## src/rtl/regfile_multiport.sv

```systemverilog
// Multi-port integer register file with sized/sign-filled writes, prioritised
// same-cycle bypass to every read port, and a sequential clear sweep after reset.
module regfile_multiport #(
    parameter int REG_NUMBER        = 32,
    parameter int REG_ADDR_WIDTH    = $clog2(REG_NUMBER),
    parameter int REG_WIDTH_IN_BYTE = 4,
    parameter int REG_WIDTH_IN_BIT  = REG_WIDTH_IN_BYTE * 8,
    parameter int NUM_READ_PORTS    = 2,
    parameter int NUM_WRITE_PORTS   = 2,
    parameter int SIZE_WIDTH        = 2
) (
    input  logic                                        clk,
    input  logic                                        reset,
    input  logic [NUM_READ_PORTS*REG_ADDR_WIDTH-1:0]    read_addr,
    output logic [NUM_READ_PORTS*REG_WIDTH_IN_BIT-1:0]  read_data,
    input  logic [NUM_WRITE_PORTS-1:0]                  write_enable,
    input  logic [NUM_WRITE_PORTS*REG_ADDR_WIDTH-1:0]   write_addr,
    input  logic [NUM_WRITE_PORTS*REG_WIDTH_IN_BIT-1:0] write_data,
    input  logic [NUM_WRITE_PORTS*SIZE_WIDTH-1:0]       write_size,
    input  logic [NUM_WRITE_PORTS-1:0]                  write_signed,
    output logic                                        ready
);

    localparam logic [0:0] ST_CLEAR = 1'b0;
    localparam logic [0:0] ST_RUN   = 1'b1;

    localparam int LOG2_BYTES = $clog2(REG_WIDTH_IN_BYTE);
    localparam logic [REG_ADDR_WIDTH-1:0] LAST_IDX = REG_ADDR_WIDTH'(REG_NUMBER - 1);
    localparam logic [REG_ADDR_WIDTH-1:0] FIRST_IDX = REG_ADDR_WIDTH'(1);

    logic [0:0]                  state_q, state_d;
    logic [REG_ADDR_WIDTH-1:0]   clear_ptr_q, clear_ptr_d;
    logic [REG_WIDTH_IN_BIT-1:0] regfile_q [REG_NUMBER];

    logic [REG_WIDTH_IN_BIT-1:0] ext     [NUM_WRITE_PORTS];
    logic [REG_ADDR_WIDTH-1:0]   wr_addr [NUM_WRITE_PORTS];

    // Keep the low n bytes of the raw data and fill the rest with zero or the
    // top kept bit; size codes at or beyond full width pass data unchanged.
    function automatic logic [REG_WIDTH_IN_BIT-1:0] extend_data(
        input logic [REG_WIDTH_IN_BIT-1:0] data,
        input logic [SIZE_WIDTH-1:0]       size,
        input logic                        sgn
    );
        logic [REG_WIDTH_IN_BIT-1:0] res;
        logic                        fill;
        int                          nbits;
        int                          size_int;
        size_int = int'(size);
        if (size_int >= LOG2_BYTES) begin
            nbits = REG_WIDTH_IN_BIT;
        end else begin
            nbits = 8 << size_int;
        end
        fill = sgn & data[nbits-1];
        for (int b = 0; b < REG_WIDTH_IN_BIT; b++) begin
            res[b] = (b < nbits) ? data[b] : fill;
        end
        return res;
    endfunction

    always_comb begin
        for (int w = 0; w < NUM_WRITE_PORTS; w++) begin
            wr_addr[w] = write_addr[w*REG_ADDR_WIDTH +: REG_ADDR_WIDTH];
            ext[w]     = extend_data(write_data[w*REG_WIDTH_IN_BIT +: REG_WIDTH_IN_BIT],
                                     write_size[w*SIZE_WIDTH +: SIZE_WIDTH],
                                     write_signed[w]);
        end
    end

    always_comb begin
        state_d     = state_q;
        clear_ptr_d = clear_ptr_q;
        if (state_q == ST_CLEAR) begin
            clear_ptr_d = clear_ptr_q + FIRST_IDX;
            if (clear_ptr_q == LAST_IDX) begin
                state_d = ST_RUN;
            end
        end
    end

    always_ff @(posedge clk) begin
        if (reset) begin
            state_q     <= ST_CLEAR;
            clear_ptr_q <= FIRST_IDX;
        end else begin
            state_q     <= state_d;
            clear_ptr_q <= clear_ptr_d;
        end
    end

    // Array has no reset so it can map onto RAM; later ports override earlier
    // ones on an address collision, giving the higher index priority.
    always_ff @(posedge clk) begin
        if (!reset) begin
            if (state_q == ST_CLEAR) begin
                regfile_q[clear_ptr_q] <= '0;
            end else begin
                for (int w = 0; w < NUM_WRITE_PORTS; w++) begin
                    if (write_enable[w] && (wr_addr[w] != '0)) begin
                        regfile_q[wr_addr[w]] <= ext[w];
                    end
                end
            end
        end
    end

    always_comb begin
        read_data = '0;
        for (int p = 0; p < NUM_READ_PORTS; p++) begin
            logic [REG_ADDR_WIDTH-1:0]   ra;
            logic [REG_WIDTH_IN_BIT-1:0] rd;
            ra = read_addr[p*REG_ADDR_WIDTH +: REG_ADDR_WIDTH];
            rd = '0;
            if ((state_q == ST_RUN) && (ra != '0)) begin
                rd = regfile_q[ra];
                for (int w = 0; w < NUM_WRITE_PORTS; w++) begin
                    if (write_enable[w] && (wr_addr[w] == ra)) begin
                        rd = ext[w];
                    end
                end
            end
            read_data[p*REG_WIDTH_IN_BIT +: REG_WIDTH_IN_BIT] = rd;
        end
    end

    assign ready = (state_q == ST_RUN);

endmodule

```

## config.mk

```make
export PLATFORM = ihp-sg13g2
export DESIGN_NAME = regfile_multiport
export DESIGN_NICKNAME = d
export VERILOG_FILES = /design/src/rtl/regfile_multiport.sv
export SDC_FILE = /design/constraint.sdc
export NUM_CORES = 2
export LEC_CHECK = 0
export ABC_CLOCK_PERIOD_IN_PS = 5350
export BUFFER_PORTS_ARGS = -buffer_cell sg13g2_buf_2
export CAP_MARGIN = 25
export CORE_MARGIN = 20
export CORE_UTILIZATION = 35
export CTS_CLUSTER_SIZE = 5
export DETAILED_ROUTE_END_ITERATION = 8
export SLEW_MARGIN = 20
export SYNTH_ARGS = -nofsm -noshare
export SYNTH_HDL_FRONTEND = slang
export SYNTH_SLANG_ARGS = --single-unit
```

## constraint.sdc

```tcl
create_clock -name clk -period 5.35 [get_ports clk]
set_clock_uncertainty 0.15 [all_clocks]
set_input_delay 1.07 -clock clk [delete_from_list [all_inputs] [get_ports clk]]
set_output_delay 1.07 -clock clk [all_outputs]
set_load 0.005 [all_outputs]
```

Word level (Yosys, flattened, before mapping)
Memories as Yosys holds them, arrays and structs flattened.
Index checks and enable logic that the tools add are counted.
W data, S select, Z words.
- flip-flop bits (word level): 6
- RAM bits: 1024
- logic and storage cells: 190
- memories kept: 1
- memories (memory ; depth ; bits a word ; rd ports ; clocked after memory_dff ; write ports ; RTL line ; source):
    regfile_q ; 32 ; 32 ; 2 ; 0 ; 2 ; 33 ; logic [REG_WIDTH_IN_BIT-1:0] regfile_q [REG_NUMBER];
- add/sub/neg operators: 3
- order comparisons: 68
- equality and inequality tests: 5
- shift-type cells: 2
- muxes and demuxes: 94
- bitwise operators: 2
- reduce and logical (&&, ||, !) cells: 13
- operator list (cell ; count):
    $lt A6 B32 Y1 const A ; 32
    $lt A5 B32 Y1 const A ; 16
    $mux W32 ; 9
    $lt A4 B32 Y1 const A ; 8
    $lt A3 B32 Y1 const A ; 4
    $mux W1 ; 82
    $lt A1 B32 Y1 const A ; 2
    $lt A2 B32 Y1 const A ; 2
    $lt A32 B7 Y1 const B ; 2
    $shl A4 B2 Y32 const A ; 2
    $sub A32 B2 Y32 const B ; 2
    $reduce_or A32 Y1 ; 1
    $eq A5 B5 Y1 ; 4
    $reduce_bool A5 Y1 ; 4
    $bmux W1 S5 ; 2
    $logic_and A1 B1 Y1 ; 8
    $add A5 B1 Y5 const B ; 1
    $eq A5 B5 Y1 const B ; 1
    $mux W5 ; 1
    $ge A2 B2 Y1 const B ; 2
    $and A1 B1 Y1 ; 2

Longest topological paths before layout
- depth after elaboration: 11
- gate-level depth with buffers: 12

Worst setup path before layout
OpenSTA, ideal clock, no wires.
- path kind: input-to-output
- start: in read_addr[0]
- end: out read_data[25]
- arrival: 2.162 ns
- required time: 4.130 ns
- setup slack: 1.968 ns
- stages: 8
- cells stage by stage: buf_2 > buf_4 > buf_8 > buf_4 > buf_4 > mux4_1 > a221oi_1 > o21ai_1
- cells in the longest elaborated chain, start to end: 5
- ends and longest elaborated chain (what ; RTL line ; source):
    from (decl) ; 14 ; input logic [NUM_READ_PORTS*REG_ADDR_WIDTH-1:0] read_addr,
    parallel branches: the longest is 4 deep, another holds $mem_v2 Z32 W32 ; -- ;
    $mux W32 (*) ; 115 ; if ((state_q == ST_RUN) && (ra != '0)) begin
    to (decl) ; 15 ; output logic [NUM_READ_PORTS*REG_WIDTH_IN_BIT-1:0] read_data,
Every way passes the cells marked *.

Final worst setup path
- start: in read_addr[7]
- end: out read_data[48]
The elaborated chain is that of the path after synthesis.

==> impl_metrics.csv <==
group,metric,value,unit
status,outcome,"complete, but fails checks",
status,failed_checks,"fanout limit",
clock_network,clkSinkCount,1030,
placement,place.gp.congestion,0.5838,
logic_synthesis,synth_xor_xnor_area_share,0.2677,%
route,viasPerCell,7.805,
power_and_ir_drop,p_leak,14.80,uW
final_layout,stdcell_count,7709,
route,num_vias,60167,
placement,hpwl,342.5,mm
logic_synthesis,yosys.area_share.simple,6.768,%
power_and_ir_drop,power_per_cell_area,151.8,mW/mm2
clock_network,tritoncts.num_buffers,255,
floorplanning,row_count,160,
route,drtPass1Iterations,5,
global_routing,grt_usage,13.14,%
timing,drv_slew,0,
worst_setup_path,startpoint,"read_addr[7]",
logic_synthesis,synth.distinct_cells,39,
timing,fmax,0.2002,GHz
logic_synthesis,synth_seq_cells,1030,
worst_setup_path,reg2reg_from,"ready",
global_routing,grt_pass1_wl,595.0,mm
timing,min_period,4.996,ns
placement,placed_area,0.1351,mm2
timing,finalSetupViolations,0,
floorplanning,die_w,649.8,um
logic_synthesis,synthMuxAreaShare,37.83,%
floorplanning,start_util,35.30,%
clock_network,cts_hold_buf,0,
timing,rsz0062_at_grt,"no",
worst_setup_path,endpoint_kind,"output port",
final_layout,drive_gt1_share,8.534,%
clock_network,cts_buffer_depth,4,
worst_setup_path,crit_top_cell,"buf_1",
timing,max_slew.worst_pin.slew,1.188,ns
final_layout,postLayoutCellArea,0.1473,mm2
final_layout,nFillCells,21824,
logic_synthesis,syn_area,0.1302,mm2
global_routing,grt-ovfl-total,0,
global_routing,grt_max_degree,17,
logic_synthesis,syn_inst,6108,
logic_synthesis,seq_area_frac_synth,38.77,%
route,drc,0,
logic_synthesis,synth.area.top_cells,"dfrbpq_1 (39%), mux2_1 (26%), mux4_1 (12%)",
final_layout,nets,7781,
logic_synthesis,synth_comb_area_leader,"multiplexers",
floorplanning,dieArea,0.4223,mm2
final_layout,multi_input_area,0.06767,mm2
timing,maxSlewHeadroom,52.60,%
timing,finalSetupTns,0,ns
clock_network,htreeDepth,5,
floorplanning,coreArea,0.3687,mm2
worst_setup_path,cp-start-kind,"input pin",
final_layout,area_growth,13.19,%
logic_synthesis,yosysWarnings,1,
global_routing,grt_pass1_vias,57305,
final_layout,regArea,0.05046,mm2
worst_setup_path,crit_type,"input pin to output port",
floorplanning,tap_cells,0,
clock_network,clk_pin_slew,0.02,ns
worst_setup_path,worstPathMaxFanout,8,
worst_setup_path,critical_path_required,4.13,ns
logic_synthesis,synth.avg_cell_area,21.31,um2
flow_run,drv_cap,0,
logic_synthesis,ys.flop_type,"dfrbpq_1",
placement,dp.cells,7430,
timing,drv_fanout,2,
worst_setup_path,slowest_stage,"nor4_1",
floorplanning,die_h,649.8,um
global_routing,antenna_found_initial,3,
worst_setup_path,cpPeakStageDelay,0.41,ns
clock_network,root_buffer,"buf_16",
clock_network,clk_latency,0.46,ns
placement,portBuffers,158,
power_and_ir_drop,peakVddDrop,3032,uV
worst_setup_path,arrival,3.78,ns
hold_path,min_from,"regfile_q[0][25]",
floorplanning,io_pins,159,
route,wl_per_cell,58.23,um
clock_network,ctsResizeCount,0,
logic_synthesis,synth_area_leader_cell,"dfrbpq_1",
clock_network,postCtsSetupRepairBufs,0,
hold_path,hold_path_class,"flip-flop to flip-flop",
timing,period_share,93.38,%
worst_setup_path,path_cells,"buf_2, buf_2, buf_1, buf_1, buf_1, buf_1, mux2_1, nor3_1, nor4_1, o21ai_1, nor4_1, nand2b_1, buf_2",
logic_synthesis,synth.top_cell.area_share,38.77,%
route,wirelength,448.9,mm
logic_synthesis,synth-compound-area-share,7.125,%
route,detail-route-antenna-nets,0,
timing,hold_violations,0,
clock_network,tritoncts,"done",
route,drt_iter0_drc,6274,
==> logic make-up after synthesis <==
family / Yosys count
other: 1
XOR/XNOR: 24
AND/OR/NAND/NOR: 991
AO/OA/AOI/OAI: 862
multiplexers: 2278
flip-flops: 1030
buffers and inverters: 922
==> state kept, by name, indices dropped and copies added (netlist names) <==
register / flops
ready: 1
clear_ptr_q: 5
regfile_q: 1024
==> area by class of cell <==
| class | count | share of cell area, % |
|---|---|---|
| multi-input cells | 4155 | 45.93 |
| flip-flops and latches | 1030 | 34.25 |
| clock buffers | 269 | 8.282 |
| repair buffers | 1187 | 6.318 |
| tie cells | 1030 | 5.074 |
| inverters | 28 | 0.1047 |
| diodes | 10 | 0.03695 |
==> worst max-delay path, delay by kind of cell <==
family / cells / cell delay, ns
buffers and inverters: 7 / 1.59
AO/OA/AOI/OAI: 1 / 0.08
multiplexers: 1 / 0.17
AND/OR/NAND/NOR: 4 / 0.86
==> layer usage <==
metal / up-vias / routed length, um / GRT usage, % / part of all wire [%]
Metal4: 334 / 44350 / 1.971 / 9.9
Metal3: 4334 / 206500 / 22.04 / 46
Metal1: 25968 / - / - / -
Metal2: 29531 / 189900 / 28.49 / 42
Metal5: - / 8056 / 0.7017 / 1.8
==> report_power, final <==
| part | internal [uW] | switching, uW |
|---|---|---|
| clock network | 7290 | 3160 |
| registers | 10500 | 26.0 |
| logic | 570 | 817 |
==> stage by stage <==
stage	setup slack, ns	power (uW)	utilization, %	hold slack, ns
after floorplan	1.968	11570	-	0.1158
after global placement	0.4161	11920	36.64	0.1280
after detailed placement	0.4064	11930	36.64	0.1315
after CTS	0.4011	22190	39.94	0.1388
after global routing	0.2896	22640	39.96	0.1482
final	0.3544	22370	39.96	0.1382
==> cells in the final DEF, fill, tap and decap left out, types with 2 or more instances in the layout <==
cell       synthesis  routed
xor2_1            17      17
nand4_1           51      51
buf_16            12     269
tiehi              1    1030
nor3_1            57      57
nand2b_1         134     134
dfrbpq_1        1030    1030
or3_1              8       8
or2_1             11      11
a22oi_1          188     188
buf_4            260      19
nor2_1           119     119
buf_1            161     878
buf_8            151       2
antennanp          0      10
a21oi_2           43      43
inv_1             27      27
nor3_2            12      12
nor2b_1          189     189
a221oi_1         138     138
nor2_2            16      16
nor4_2             3       3
and3_1             9       9
nand2_1          209     209
nand2_2            3       3
a21o_1            37      37
xnor2_1            7       7
nand3_1           68      68
nand3b_1           8       8
o21ai_1          219     219
a21oi_1          237     237
mux2_1          1882    1882
nor4_1            25      25
and2_1            64      64
buf_2            310     288
or4_1              3       3
mux4_1           396     396
==> final timing paths <==
path         slack (ns)  cells after the start           endpoint
min reg2reg        0.14                      1   regfile_q[0][25]
max                0.35                     13      read_data[48]
max reg2reg        2.00                      9  regfile_q[31][13]
min                0.14                      1   regfile_q[0][25]
==> synthesized netlist by cell type (3+ instances only) <==
cell type,instances
a21oi_1,237
nand2_1,209
nor2_2,16
nor2b_1,189
inv_1,27
nand3_1,68
buf_1,161
buf_2,310
nand2_2,3
buf_8,151
nor3_2,12
xor2_1,17
nor4_2,3
nor2_1,119
a21oi_2,43
buf_4,260
buf_16,12
xnor2_1,7
or4_1,3
or2_1,11
nand3b_1,8
mux2_1,1882
or3_1,8
a22oi_1,188
a21o_1,37
nor4_1,25
and2_1,64
mux4_1,396
dfrbpq_1,1030
nand2b_1,134
nor3_1,57
nand4_1,51
and3_1,9
o21ai_1,219
a221oi_1,138
Note: power is estimated with default switching activity, not from simulation.
